### src/rtl/bram_load_arbiter_if.sv
// bram_load_arbiter_if: stream, compute-read and BRAM port A signals for the
// BRAM load arbiter. The arbiter connects through the slave modport. The
// master modport is the view seen by the surrounding system: the DMA,
// the compute engine and the BRAM.
interface bram_load_arbiter_if #(
    parameter int PTR_W = 9
);
    logic [31:0]    s_axis_tdata;
    logic           s_axis_tvalid;
    logic           s_axis_tlast;
    logic           s_axis_tready;
    logic           rd_req;
    logic [PTR_W-1:0] rd_addr;
    logic           rd_gnt;
    logic           rd_valid;
    logic [31:0]    rd_data;
    logic           load_done;
    logic [PTR_W:0] frame_words;
    logic           overflow;
    logic           clka;
    logic           rsta;
    logic           ena;
    logic [31:0]    addra;
    logic [31:0]    dina;
    logic [3:0]     wea;
    logic [31:0]    douta;

    modport slave (
        input  s_axis_tdata, s_axis_tvalid, s_axis_tlast, rd_req, rd_addr, douta,
        output s_axis_tready, rd_gnt, rd_valid, rd_data, load_done, frame_words,
               overflow, clka, rsta, ena, addra, dina, wea
    );

    modport master (
        output s_axis_tdata, s_axis_tvalid, s_axis_tlast, rd_req, rd_addr, douta,
        input  s_axis_tready, rd_gnt, rd_valid, rd_data, load_done, frame_words,
               overflow, clka, rsta, ena, addra, dina, wea
    );
endinterface

### src/rtl/bram_load_arbiter.sv
// bram_load_arbiter: owns BRAM port A and shares it between DMA stream writes
// (frame loads with overflow/drop handling) and compute-engine reads. Read
// data returns RD_LATENCY cycles after the grant, tagged by rd_valid.
// Build option: define BRAM_ARB_WR_PRIORITY_EN to replace round-robin with
// fixed write priority.
module bram_load_arbiter #(
    parameter int DEPTH_WORDS = 512,
    parameter int PTR_W       = 9,
    parameter int RD_LATENCY  = 2
) (
    input  logic               clk,
    input  logic               rst,
    bram_load_arbiter_if.slave bus
);

    typedef enum logic {ST_LOAD, ST_DROP} state_e;

    state_e              state_q;
    logic [PTR_W-1:0]    wr_ptr_q;
    logic [PTR_W:0]      frame_words_q;
    logic                overflow_q;
    logic                load_done_q;
    logic [RD_LATENCY-1:0] vld_q;

    logic                wr_gnt;
    logic                rd_gnt;
    logic                beat_wr;
    logic [PTR_W-1:0]    word_addr;

`ifndef BRAM_ARB_WR_PRIORITY_EN
    typedef enum logic {GNT_READ, GNT_WRITE} gnt_e;
    gnt_e                last_gnt_q;
`endif

    // One access per cycle; nothing is granted while reset is held.
    always_comb begin
        wr_gnt = 1'b0;
        rd_gnt = 1'b0;
        if (rst) begin
`ifdef BRAM_ARB_WR_PRIORITY_EN
            wr_gnt = bus.s_axis_tvalid;
            rd_gnt = bus.rd_req & ~bus.s_axis_tvalid;
`else
            if (bus.s_axis_tvalid && bus.rd_req) begin
                wr_gnt = (last_gnt_q == GNT_READ);
                rd_gnt = (last_gnt_q == GNT_WRITE);
            end else begin
                wr_gnt = bus.s_axis_tvalid;
                rd_gnt = bus.rd_req;
            end
`endif
        end
    end

    // A granted beat in drop mode is consumed but never reaches the BRAM.
    assign beat_wr   = wr_gnt && (state_q == ST_LOAD);
    assign word_addr = rd_gnt ? bus.rd_addr : wr_ptr_q;

    assign bus.s_axis_tready = wr_gnt;
    assign bus.rd_gnt        = rd_gnt;
    assign bus.ena           = beat_wr | rd_gnt;
    assign bus.wea           = beat_wr ? 4'hF : 4'h0;
    assign bus.addra         = {{(30-PTR_W){1'b0}}, word_addr, 2'b00};
    assign bus.dina          = bus.s_axis_tdata;
    assign bus.clka          = clk;
    assign bus.rsta          = ~rst;
    assign bus.rd_data       = bus.douta;
    assign bus.rd_valid      = vld_q[RD_LATENCY-1];
    assign bus.load_done     = load_done_q;
    assign bus.frame_words   = frame_words_q;
    assign bus.overflow      = overflow_q;

    // Frame loader: write pointer, drop mode on overflow, frame length and done pulse.
    always_ff @(posedge clk) begin
        if (!rst) begin
            state_q       <= ST_LOAD;
            wr_ptr_q      <= '0;
            frame_words_q <= '0;
            overflow_q    <= 1'b0;
            load_done_q   <= 1'b0;
        end else begin
            load_done_q <= 1'b0;
            if (wr_gnt) begin
                if (state_q == ST_LOAD) begin
                    // First beat of a frame clears the previous frame's overflow.
                    if (wr_ptr_q == '0)
                        overflow_q <= 1'b0;
                    if (bus.s_axis_tlast) begin
                        wr_ptr_q      <= '0;
                        frame_words_q <= {1'b0, wr_ptr_q} + (PTR_W+1)'(1);
                        load_done_q   <= 1'b1;
                    end else if (wr_ptr_q == PTR_W'(DEPTH_WORDS-1)) begin
                        // Last word written; the rest of the frame drains unwritten.
                        state_q    <= ST_DROP;
                        overflow_q <= 1'b1;
                    end else begin
                        wr_ptr_q <= wr_ptr_q + PTR_W'(1);
                    end
                end else if (bus.s_axis_tlast) begin
                    state_q       <= ST_LOAD;
                    wr_ptr_q      <= '0;
                    frame_words_q <= (PTR_W+1)'(DEPTH_WORDS);
                    load_done_q   <= 1'b1;
                end
            end
        end
    end

`ifndef BRAM_ARB_WR_PRIORITY_EN
    // Round-robin memory: remembers the side of the most recent grant.
    always_ff @(posedge clk) begin
        if (!rst)
            last_gnt_q <= GNT_READ;
        else if (wr_gnt)
            last_gnt_q <= GNT_WRITE;
        else if (rd_gnt)
            last_gnt_q <= GNT_READ;
    end
`endif

    // Read-valid shift register aligned to the BRAM read latency.
    always_ff @(posedge clk) begin
        if (!rst) begin
            vld_q <= '0;
        end else begin
            vld_q[0] <= rd_gnt;
            for (int i = 1; i < RD_LATENCY; i++)
                vld_q[i] <= vld_q[i-1];
        end
    end

endmodule

### src/flat_wrapper.sv
// flat-port wrapper written by rule: the top's interface ports become plain ports
module bram_load_arbiter_flat 
#(
    parameter int DEPTH_WORDS = 512,
    parameter int PTR_W       = 9,
    parameter int RD_LATENCY  = 2
)
  (clk, rst, bus_s_axis_tdata, bus_s_axis_tvalid, bus_s_axis_tlast, bus_rd_req, bus_rd_addr, bus_douta, bus_s_axis_tready, bus_rd_gnt, bus_rd_valid, bus_rd_data, bus_load_done, bus_frame_words, bus_overflow, bus_clka, bus_rsta, bus_ena, bus_addra, bus_dina, bus_wea);
  bram_load_arbiter_if #(.PTR_W(PTR_W)) bus_i ();
  input  logic clk;
  input  logic rst;
  input wire logic [$bits(bus_i.s_axis_tdata)-1:0] bus_s_axis_tdata;
  input wire logic [$bits(bus_i.s_axis_tvalid)-1:0] bus_s_axis_tvalid;
  input wire logic [$bits(bus_i.s_axis_tlast)-1:0] bus_s_axis_tlast;
  input wire logic [$bits(bus_i.rd_req)-1:0] bus_rd_req;
  input wire logic [$bits(bus_i.rd_addr)-1:0] bus_rd_addr;
  input wire logic [$bits(bus_i.douta)-1:0] bus_douta;
  output wire logic [$bits(bus_i.s_axis_tready)-1:0] bus_s_axis_tready;
  output wire logic [$bits(bus_i.rd_gnt)-1:0] bus_rd_gnt;
  output wire logic [$bits(bus_i.rd_valid)-1:0] bus_rd_valid;
  output wire logic [$bits(bus_i.rd_data)-1:0] bus_rd_data;
  output wire logic [$bits(bus_i.load_done)-1:0] bus_load_done;
  output wire logic [$bits(bus_i.frame_words)-1:0] bus_frame_words;
  output wire logic [$bits(bus_i.overflow)-1:0] bus_overflow;
  output wire logic [$bits(bus_i.clka)-1:0] bus_clka;
  output wire logic [$bits(bus_i.rsta)-1:0] bus_rsta;
  output wire logic [$bits(bus_i.ena)-1:0] bus_ena;
  output wire logic [$bits(bus_i.addra)-1:0] bus_addra;
  output wire logic [$bits(bus_i.dina)-1:0] bus_dina;
  output wire logic [$bits(bus_i.wea)-1:0] bus_wea;
  assign bus_i.s_axis_tdata = bus_s_axis_tdata;
  assign bus_i.s_axis_tvalid = bus_s_axis_tvalid;
  assign bus_i.s_axis_tlast = bus_s_axis_tlast;
  assign bus_i.rd_req = bus_rd_req;
  assign bus_i.rd_addr = bus_rd_addr;
  assign bus_i.douta = bus_douta;
  assign bus_s_axis_tready = bus_i.s_axis_tready;
  assign bus_rd_gnt = bus_i.rd_gnt;
  assign bus_rd_valid = bus_i.rd_valid;
  assign bus_rd_data = bus_i.rd_data;
  assign bus_load_done = bus_i.load_done;
  assign bus_frame_words = bus_i.frame_words;
  assign bus_overflow = bus_i.overflow;
  assign bus_clka = bus_i.clka;
  assign bus_rsta = bus_i.rsta;
  assign bus_ena = bus_i.ena;
  assign bus_addra = bus_i.addra;
  assign bus_dina = bus_i.dina;
  assign bus_wea = bus_i.wea;
  bram_load_arbiter #(.DEPTH_WORDS(DEPTH_WORDS), .PTR_W(PTR_W), .RD_LATENCY(RD_LATENCY)) u_core (.clk(clk), .rst(rst), .bus(bus_i));
endmodule
### config.mk
export PLATFORM = ihp-sg13g2
export DESIGN_NAME = bram_load_arbiter_flat
export DESIGN_NICKNAME = d
export VERILOG_FILES = /design/src/rtl/bram_load_arbiter_if.sv /design/src/rtl/bram_load_arbiter.sv /design/src/flat_wrapper.sv
export SDC_FILE = /design/constraint.sdc
export NUM_CORES = 1
export LEC_CHECK = 0
export ABC_CLOCK_PERIOD_IN_PS = 2400
export BUFFER_PORTS_ARGS = -buffer_cell sg13g2_buf_1
export CAP_MARGIN = 20
export CORE_MARGIN = 22
export CORE_UTILIZATION = 25
export CTS_CLUSTER_DIAMETER = 80
export CTS_CLUSTER_SIZE = 6
export DETAILED_ROUTE_END_ITERATION = 16
export GPL_TIMING_DRIVEN = 0
export PLACE_DENSITY_LB_ADDON = 0.1
export SLEW_MARGIN = 20
export SYNTH_ARGS = -nofsm -noshare
export SYNTH_HDL_FRONTEND = slang
export SYNTH_SLANG_ARGS = --single-unit
### constraint.sdc
create_clock -name clk -period 2.4 [get_ports clk]
set_clock_uncertainty 0.05 [all_clocks]
set_input_delay 0.12 -clock clk [delete_from_list [all_inputs] [get_ports clk]]
set_output_delay 0.12 -clock clk [all_outputs]
set_load 0.01 [all_outputs]
==> results of run 1 <==
[final cells by class]
| type | count | area share |
|---|---|---|
| Buffer | 104 | 0.171 |
| Clock inverter | 3 | 0.00345 |
| Multi-Input combinational cell | 128 | 0.278 |
| Timing Repair Buffer | 117 | 0.181 |
| Sequential cell | 25 | 0.259 |
| Tie cell | 48 | 0.0736 |
| Inverter | 7 | 0.00805 |
| Clock buffer | 9 | 0.0261 |
[stage by stage]
stage / utilization / cells / area (um^2) / power [W] / worst slack, ns
2_1_floorplan: - / 312 / 3730 / 0.000692 / 0.963
3_3_place_gp: 0.342 / 419 / 4510 / 0.000759 / 0.908
3_5_place_dp: 0.348 / 429 / 4580 / 0.000763 / 0.869
4_1_cts: 0.359 / 441 / 4730 / 0.00101 / 0.488
5_1_grt: 0.359 / 441 / 4730 / 0.00105 / 0.373
6_report: 0.359 / 441 / 4730 / 0.000994 / 0.538
[power breakdown]
group          internal (W)  total, W  switching, W
Clock              0.000136  0.000255      0.000118
Combinational     0.0000706  0.000166     0.0000957
Sequential         0.000571  0.000573    0.00000217
[final timing paths]
| kind | start | endpoint | slack (ns) | cells past startpoint |
|---|---|---|---|---|
| min | bus_rd_req | u_core.vld_q[0]$_SDFF_PN0_ | 0.006 | 2 |
| max reg2reg | u_core.wr_ptr_q[1]$_SDFFE_PN0P_ | u_core.wr_ptr_q[0]$_SDFFE_PN0P_ | 0.95 | 7 |
| min reg2reg | u_core.vld_q[0]$_SDFF_PN0_ | u_core.vld_q[1]$_SDFF_PN0_ | 0.22 | 1 |
| max | rst | bus_addra[6] | 0.54 | 10 |
[cells in the mapped netlist (all sizes together)]
| master | instances |
|---|---|
| o21ai | 19 |
| tielo | 1 |
| nand2b | 4 |
| mux2 | 5 |
| a21o | 1 |
| or4 | 3 |
| xor2 | 3 |
| a221oi | 3 |
| dfrbpq | 25 |
| xnor2 | 5 |
| and4 | 2 |
| buf | 104 |
| inv | 7 |
| or3 | 2 |
| tiehi | 1 |
| nand2 | 20 |
| nor2 | 10 |
| nand3 | 11 |
| a22oi | 3 |
| nor4 | 5 |
| nand3b | 4 |
| nand4 | 2 |
| nor3 | 6 |
| or2 | 2 |
| a21oi | 11 |
| and3 | 2 |
| and2 | 5 |
[registers in the layout (all words and copies together) (netlist names)]
register                flops
u_core.bus.load_done        1
u_core.bus.overflow         1
u_core.wr_ptr_q             9
u_core.last_gnt_q           1
u_core.state_q              1
u_core.vld_q                2
u_core.bus.frame_words     10
[cells by family (layout without fill, tap and decap cells)]
kind of cell / Yosys count / after routing / share of synthesized area
AND/OR/NAND/NOR: 78 / 78 / 0.219
XOR/XNOR: 8 / 8 / 0.0342
AO/OA/AOI/OAI: 37 / 37 / 0.106
other: 2 / 48 / 0.00427
multiplexers: 5 / 5 / 0.0272
buffers and inverters: 111 / 240 / 0.249
flip-flops: 25 / 25 / 0.360
[repair_timing]
item | CTS | global route
endpoints found under the hold margin | 2 | 0
gates resized for setup | 0 | 0
hold buffers | 1 | 0
[layer usage]
layer | part of all wire | up-vias | wire length [um] | GRT usage
Metal2 | 0.47 | 854 | 5630 | 0.132
Metal5 | 0 | - | 0 | 0
Metal3 | 0.52 | 14 | 6240 | 0.117
Metal1 | - | 1116 | - | -
Metal4 | 0.0050 | 0 | 60 | 0
==> flow_summary.yaml, run 1 <==
power:
  irDropWorstVdd_v: 0.00141
  powerDensity_mw_per_mm2: 210
  p_leak_nw: 543
floorplan:
  floorplan.initialDensity: 0.258
  chipWidth_um: 161
  design.die.area_mm2: 0.0258
  placeable_area_mm2: 0.0132
  dieHeight_um: 161
  core.rowCount: 30
  taps: 0
  floorplan.io_pins: 196
setup_path:
  critical_path.max_stage_delay_ns: 0.35
  crit_path_class: "input pin to output port"
  worstPathRequired_ns: 2.23
  worst-path-max-fanout: 8
  timing.critical_path.arrival_ns: 1.69
  crit_path_start_kind: "input pin"
  worstPathCellList: "dlygate4sd3_1, buf_2, buf_1, and3_1, buf_1, buf_1, buf_1, nand2_1, o21ai_1, buf_1"
  endpoint_kind: "output port"
  timing.critical_path.mode_cell: "buf_1"
  critical_path.n_buffers_inverters: 7
  timing.critical_path.slowest_stage_cell: "dlygate4sd3_1"
  crit_family: "buffers and inverters"
cells_and_area:
  ff_latch_area_mm2: 0.00122
  final_nets: 518
  area_delta_synth_final_pct: 39.2
  num-fill-cells: 877
  most-common-layout-cells: "buf_1 (214), dfrbpq_1 (25), tiehi (25)"
  final_common_cell: "buf_1"
  multiInputGateArea_mm2: 0.00132
  antennaDiodeCount: 0
  post_route_cells_drive_above_1_share: 0.0454
sta:
  max_slew.worst_pin.slew_ns: 0.348
  post-route-period-util: 0.776
  max_clock_freq_mhz: 537
  max-slew-margin-rel: 0.861
  hold_ws_ns: 0.00594
  setup_viol: 0
  timing.setup.tns_ns: 0
  final_period_minus_worst_setup_slack_ns: 1.86
  drv_fanout: 0
  final_max_slew_viol_count: 0
  grt_setup_unrepaired: "false"
  finalHoldViolations: 0
global_routing:
  grt_pass1_wl_mm: 17.0
  pin_count_of_the_biggest_net_entering_global_routing: 9
  grt_pass1_vias: 2212
  gr-total-overflow: 0
  antenna_found_initial: 0
  grt.total_usage: 0.0621
route:
  via_density_per_instance: 4.50
  totalWireLength_mm: 11.9
  drt_drc_violations_left: 0
  drt_pass_1_iters: 4
  via_count: 1984
  drt-wirelength-per-cell_um: 27.1
  postRouteAntennaNets: 0
  drtIter0Drc: 73
synthesis:
  synth.ff_latch_count: 25
  ys.warnings.count: 1
  synthesis.area_mm2: 0.00340
  yosys.area.top_type_share: 0.360
  postSynthCellCount: 266
  post_synth_main_area_contributors: "dfrbpq_1 (36%), buf_1 (21%), o21ai_1 (5.1%)"
  post_synth.cell_area_avg_um2: 12.8
  yosysUniqueCellTypes: 35
  synthDominantAreaCellType: "dfrbpq_1"
  synth.yosys.seq_area_share: 0.360
min_path:
  hp-class: "input pin to flop"
run:
  cap_violations: 0
status:
  status: "complete, no violations"
clock_network:
  postCtsSetupBuffers: 0
  clkSlewWorstSetupHoldPaths_ns: 0.05
  clock_latency_reported_for_the_late_side_of_the_worst_skew_pair_ns: 0.27
  cts_tree: "built"
placed_design:
  number_of_input_and_output_port_buffers_inserted: 107
  gpl.final_weighted_congestion: 0.641
  place.detailed.hpwl_mm: 10.5
No activity file was read; power rests on OpenSTA's default activity.
==> run 2, diff against run 1 <==
--- a/config.mk
+++ b/config.mk
@@ -5,7 +5,7 @@
 export SDC_FILE = /design/constraint.sdc
 export NUM_CORES = 1
 export LEC_CHECK = 0
-export ABC_CLOCK_PERIOD_IN_PS = 2400
+export ABC_CLOCK_PERIOD_IN_PS = 1700
 export BUFFER_PORTS_ARGS = -buffer_cell sg13g2_buf_1
 export CAP_MARGIN = 20
 export CORE_MARGIN = 22
==> constraint.sdc (replaced) <==
create_clock -name clk -period 1.7 [get_ports clk]
set_clock_uncertainty 0.05 [all_clocks]
set_input_delay 0.085 -clock clk [delete_from_list [all_inputs] [get_ports clk]]
set_output_delay 0.085 -clock clk [all_outputs]
set_load 0.01 [all_outputs]
==> flow_summary.yaml, run 2 (same netlist as run 1, synthesis figures left out) <==
sta:
  timing.setup.tns_ns: 0
  max_slew.worst_pin.slew_ns: 0.349
  finalHoldViolations: 0
  max-slew-margin-rel: 0.861
  final_period_minus_worst_setup_slack_ns: 1.55
  drv_fanout: 0
  worst_slack_ns: 0.155
  grt_setup_unrepaired: "false"
  setup_viol: 0
  final_max_slew_viol_count: 0
  max_clock_freq_mhz: 647
  post-route-period-util: 0.909
min_path:
  hp-class: "input pin to flop"
route:
  totalWireLength_mm: 12.0
  route.layer.metal2.wl_mm: 5.71
  via_density_per_instance: 4.51
  drt_pass_1_iters: 4
  detailroute.wirelength.metal4_um: 24
  via_count: 1988
  drtIter0Drc: 81
  drt-wirelength-per-cell_um: 27.2
  metal3WireLength_mm: 6.24
  drt_drc_violations_left: 0
  postRouteAntennaNets: 0
floorplan:
  taps: 0
  floorplan.initialDensity: 0.258
  floorplan.io_pins: 196
  dieHeight_um: 161
  design.die.area_mm2: 0.0258
  core.rowCount: 30
  chipWidth_um: 161
  placeable_area_mm2: 0.0132
cells_and_area:
  multiInputGateArea_mm2: 0.00132
  num-fill-cells: 880
  antennaDiodeCount: 0
  fin_area_mm2: 0.00474
  largest_register_ffs: 10
  finalNonFillerCells: 441
  post_route_cells_drive_above_1_share: 0.0476
  post-route-util: 0.360
  most-common-layout-cells: "buf_1 (212), dfrbpq_1 (25), tiehi (25)"
  area_delta_synth_final_pct: 39.5
  ff_latch_area_mm2: 0.00122
  final_common_cell: "buf_1"
  final_nets: 518
global_routing:
  antenna_found_initial: 0
  grt_pass1_wl_mm: 17.1
  grt.total_usage: 0.0624
  grt_pass1_vias: 2223
  pin_count_of_the_biggest_net_entering_global_routing: 9
  gr-total-overflow: 0
power:
  powerDensity_mw_per_mm2: 297
  p_leak_nw: 543
  irDropWorstVdd_v: 0.00196
setup_path:
  crit_path_start_kind: "flop"
  crit_path_class: "flop to output port"
  endpoint_kind: "output port"
  timing.critical_path.arrival_ns: 1.41
  worstPathRequired_ns: 1.56
  worst-path-max-fanout: 8
clock_network:
  clock_latency_reported_for_the_late_side_of_the_worst_skew_pair_ns: 0.28
  cts_tree: "built"
  clkSlewWorstSetupHoldPaths_ns: 0.05
  postCtsSetupBuffers: 0
placed_design:
  number_of_input_and_output_port_buffers_inserted: 107
  pre_cts_slack_ns: 0.239
  place.detailed.hpwl_mm: 10.5
  gpl.final_weighted_congestion: 0.641
  placed_cells_incl_taps: 429
  post_dp_cell_area_mm2: 0.00458
run:
  cap_violations: 0
status:
  status: "complete, no violations"
==> run 2: cell count changes in the layout (fill, tap and decap cells not counted) <==
cell / before / now
buf_2: 3 / 4
buf_1: 214 / 212
dlygate4sd3_1: 1 / 2
==> run 2: routing by layer <==
layer	part of all wire	up-vias	global-route usage
Metal1	-	1118	-
Metal5	0	-	0
Metal3	0.52	10	0.117
Metal4	0.0020	0	0
Metal2	0.48	860	0.133
==> run 2: worst max-delay path, cell delays in order, from the launching register on <==
cell and delay (ns):
dfrbpq_1 0.21, nand2b_1 0.10, and3_1 0.25, buf_1 0.18, buf_2 0.17, nand2_1 0.08, o21ai_1 0.04, buf_1 0.11
==> run 2: area by class of cell <==
type	count	area share
inverter	7	0.00803
buffer	103	0.169
clock inverter	3	0.00344
clock buffer	9	0.0260
tie	48	0.0735
multi-input combinational	128	0.277
sequential	25	0.258
timing repair buffer	118	0.185
==> run 2: through the flow <==
| stage | hold slack (ns) | power (W) |
|---|---|---|
| after detailed placement | 0.157 | 0.00108 |
| final | 0.00482 | 0.00141 |
| after global placement | 0.157 | 0.00107 |
| after CTS | 0.000414 | 0.00142 |
| after floorplan | 0.103 | 0.000977 |
| after global routing | 0.0140 | 0.00148 |
==> run 2: what timing repair did <==
item,in CTS,in global routing
resized for setup,1,0
endpoints found under the setup margin,3,3
hold endpoints to repair,3,0
cloned,0,0
pin swaps,0,0
hold buffers,2,0
==> run 2: path summary, 6_finish.rpt <==
kind              slack, ns                       startpoint  depth (start not counted)                         endpoint
setup / recovery       0.15   u_core.last_gnt_q$_SDFFE_PN0P_                          7                     bus_addra[6]
hold / removal        0.005                bus_s_axis_tvalid                          3   u_core.last_gnt_q$_SDFFE_PN0P_
setup reg to reg       0.25  u_core.wr_ptr_q[1]$_SDFFE_PN0P_                          7  u_core.wr_ptr_q[0]$_SDFFE_PN0P_
hold reg to reg        0.22       u_core.vld_q[0]$_SDFF_PN0_                          1       u_core.vld_q[1]$_SDFF_PN0_
==> run 2: report_power, final <==
group	switching [W]	internal, W
clock network	0.000169	0.000192
registers	0.00000306	0.000805
logic	0.000136	0.000101
total	0.000308	0.00110
==> run 3, diff against run 2 <==
--- a/config.mk
+++ b/config.mk
@@ -5,6 +5,7 @@
 export SDC_FILE = /design/constraint.sdc
 export NUM_CORES = 1
 export LEC_CHECK = 0
+export ABC_AREA = 1
 export ABC_CLOCK_PERIOD_IN_PS = 1700
 export BUFFER_PORTS_ARGS = -buffer_cell sg13g2_buf_1
 export CAP_MARGIN = 20
==> flow_summary.yaml, run 3 <==
synthesis:
  ys.warnings.count: 1
  yosysUniqueCellTypes: 23
  postSynthCellCount: 286
  post-synth-top-count-cell: "buf_1"
  post_synth.cell_area_avg_um2: 11.4
  synthDominantAreaCellType: "dfrbpq_1"
  top_flip_flop_cell_by_instance_count_after_synthesis: "dfrbpq_1"
  netlist_top_cells_count: "buf_1 (95), nand2_1 (40), inv_1 (26), dfrbpq_1 (25), o21ai_1 (20)"
  synth.yosys.seq_area_share: 0.374
  synth.ff_latch_count: 25
  synthesis.area_mm2: 0.00327
  post_synth_main_area_contributors: "dfrbpq_1 (37%), buf_1 (21%), nand2_1 (8.9%)"
  yosys.area.top_type_share: 0.374
sta:
  max_clock_freq_mhz: 636
  max_slew.worst_pin.slew_ns: 0.218
  timing.setup.tns_ns: 0
  finalHoldViolations: 0
  final_period_minus_worst_setup_slack_ns: 1.57
  max-slew-margin-rel: 0.913
  drv_fanout: 0
  setup_viol: 0
  post-route-period-util: 0.924
  grt_setup_unrepaired: "false"
  final_max_slew_viol_count: 0
route:
  drtIter0Drc: 41
  via_density_per_instance: 4.06
  drt-wirelength-per-cell_um: 23.5
  drt_drc_violations_left: 0
  via_count: 1894
  drt_pass_1_iters: 4
  totalWireLength_mm: 10.9
  postRouteAntennaNets: 0
cells_and_area:
  most-common-layout-cells: "buf_1 (212), nand2_1 (40), inv_1 (29)"
  antennaDiodeCount: 0
  num-fill-cells: 939
  fin_area_mm2: 0.00467
  final_common_cell: "buf_1"
  largest_register_ffs: 10
  final_nets: 543
  ff_latch_area_mm2: 0.00122
  area_delta_synth_final_pct: 42.7
  post_route_cells_drive_above_1_share: 0.0536
  multiInputGateArea_mm2: 0.00112
  post-route-util: 0.361
floorplan:
  core.rowCount: 30
  dieHeight_um: 158
  floorplan.io_pins: 196
  floorplan.initialDensity: 0.253
  design.die.area_mm2: 0.0251
  placeable_area_mm2: 0.0130
  chipWidth_um: 158
  taps: 0
status:
  status: "complete, no violations"
global_routing:
  grt.total_usage: 0.0583
  grt_use_metal3: 0.106
  gr-total-overflow: 0
  grt_pass1_wl_mm: 15.7
  globalRoutemetal4Util: 0
  grt_pass1_vias: 2033
  grt_busiest_layer: "Metal2"
  antenna_found_initial: 0
  gr_layer_usage_metal2: 0.130
  pin_count_of_the_biggest_net_entering_global_routing: 9
setup_path:
  crit_path_start_kind: "flop"
  timing.critical_path.arrival_ns: 1.67
  worstPathCellList: "inv_2, nor3_2, nand3_1, nor2_2, nand3_1, nand2_2, buf_1, nand2_2, buf_2, nand2_1, nor2b_1"
  worst-path-max-fanout: 8
  timing.critical_path.slowest_stage_cell: "dfrbpq_1"
  worstPathRequired_ns: 1.80
  endpoint_kind: "flop"
  crit_path_class: "flop to flop"
  worst-r2r-setup-slack_ns: 0.13
  critical_path.max_stage_delay_ns: 0.23
placed_design:
  post_dp_cell_area_mm2: 0.00447
  gpl.final_weighted_congestion: 0.572
  number_of_input_and_output_port_buffers_inserted: 108
  place.detailed.hpwl_mm: 9.79
clock_network:
  cts_tree: "built"
  clkSlewWorstSetupHoldPaths_ns: 0.06
  postCtsSetupBuffers: 0
  clock_latency_reported_for_the_late_side_of_the_worst_skew_pair_ns: 0.28
power:
  p_leak_nw: 521
  irDropWorstVdd_v: 0.00411
  powerDensity_mw_per_mm2: 325
run:
  cap_violations: 0
min_path:
  hp-class: "input pin to flop"
==> run 3: cell count changes after synthesis, sizes merged, moves of 4 or more <==
cell    previous run  this run
nand2             20        43
inv                7        29
nor2b              0         9
a21oi             11        17
and2               5         0
buf              104        99
mux2               5         0
nand3             11        16
xnor2              5         0
nand3b             4         0
nor4               5         1
==> run 3: what timing repair did <==
action / in CTS / in global routing
hold buffers: 4 / 0
hold endpoints to repair: 2 / 0
setup endpoints to repair: 0 / 8
resized for setup: 0 / 2
==> run 3: path summary, 6_finish.rpt <==
path,startpoint,end,depth (start not counted)
max,u_core.wr_ptr_q[2]$_SDFFE_PN0P_,u_core.wr_ptr_q[0]$_SDFFE_PN0P_,11
min,rst,u_core.bus.overflow$_SDFFE_PN0P_,3
max reg2reg,u_core.wr_ptr_q[2]$_SDFFE_PN0P_,u_core.wr_ptr_q[0]$_SDFFE_PN0P_,11
min reg2reg,u_core.vld_q[0]$_SDFF_PN0_,u_core.vld_q[1]$_SDFF_PN0_,2
==> run 3: cell type report <==
cell class / instances / share of cell area
sequential: 25 / 0.262
multi-input combinational: 130 / 0.240
timing repair buffer: 122 / 0.198
buffer: 100 / 0.161
tie: 48 / 0.0746
inverter: 29 / 0.0350
clock buffer: 9 / 0.0264
clock inverter: 3 / 0.00350
==> run 3: critical path, delay by kind of cell, from the launching register on <==
kind | cells | cell delay, ns
DFF | 1 | 0.23
and+or+nand+nor | 8 | 0.79
buffers and inverters | 3 | 0.38
==> run 3: cell families after synthesis <==
| kind of cell | count (synthesis) | synth area share |
|---|---|---|
| AO/OA/AOI/OAI | 38 | 0.106 |
| buffers and inverters | 129 | 0.279 |
| flip-flops | 25 | 0.374 |
| other | 2 | 0.00443 |
| AND/OR/NAND/NOR | 92 | 0.236 |
==> run 3: where the power goes <==
part | switching, W | total (W) | internal [W]
sequential | 0.0000160 | 0.000854 | 0.000838
combinational | 0.000179 | 0.000311 | 0.000131
clock | 0.000164 | 0.000356 | 0.000191
total | 0.000359 | 0.00152 | 0.00116
==> run 3: metrics by stage <==
step / total power, W / instances / setup slack (ns) / hold WS [ns]
floorplan: 0.00107 / 332 / 0.546 / 0.103
global placement: 0.00119 / 440 / 0.265 / 0.157
detailed placement: 0.00120 / 451 / 0.0855 / 0.157
CTS: 0.00154 / 466 / 0.0625 / 0.0150
global route: 0.00161 / 466 / 0.0137 / 0.0482
finish: 0.00152 / 466 / 0.129 / 0.00831
==> run 3: metal layers <==
layer	part of all wire	wire length [um]
Metal4	0.0038	42
Metal2	0.49	5370
Metal3	0.50	5520
Metal5	0	0
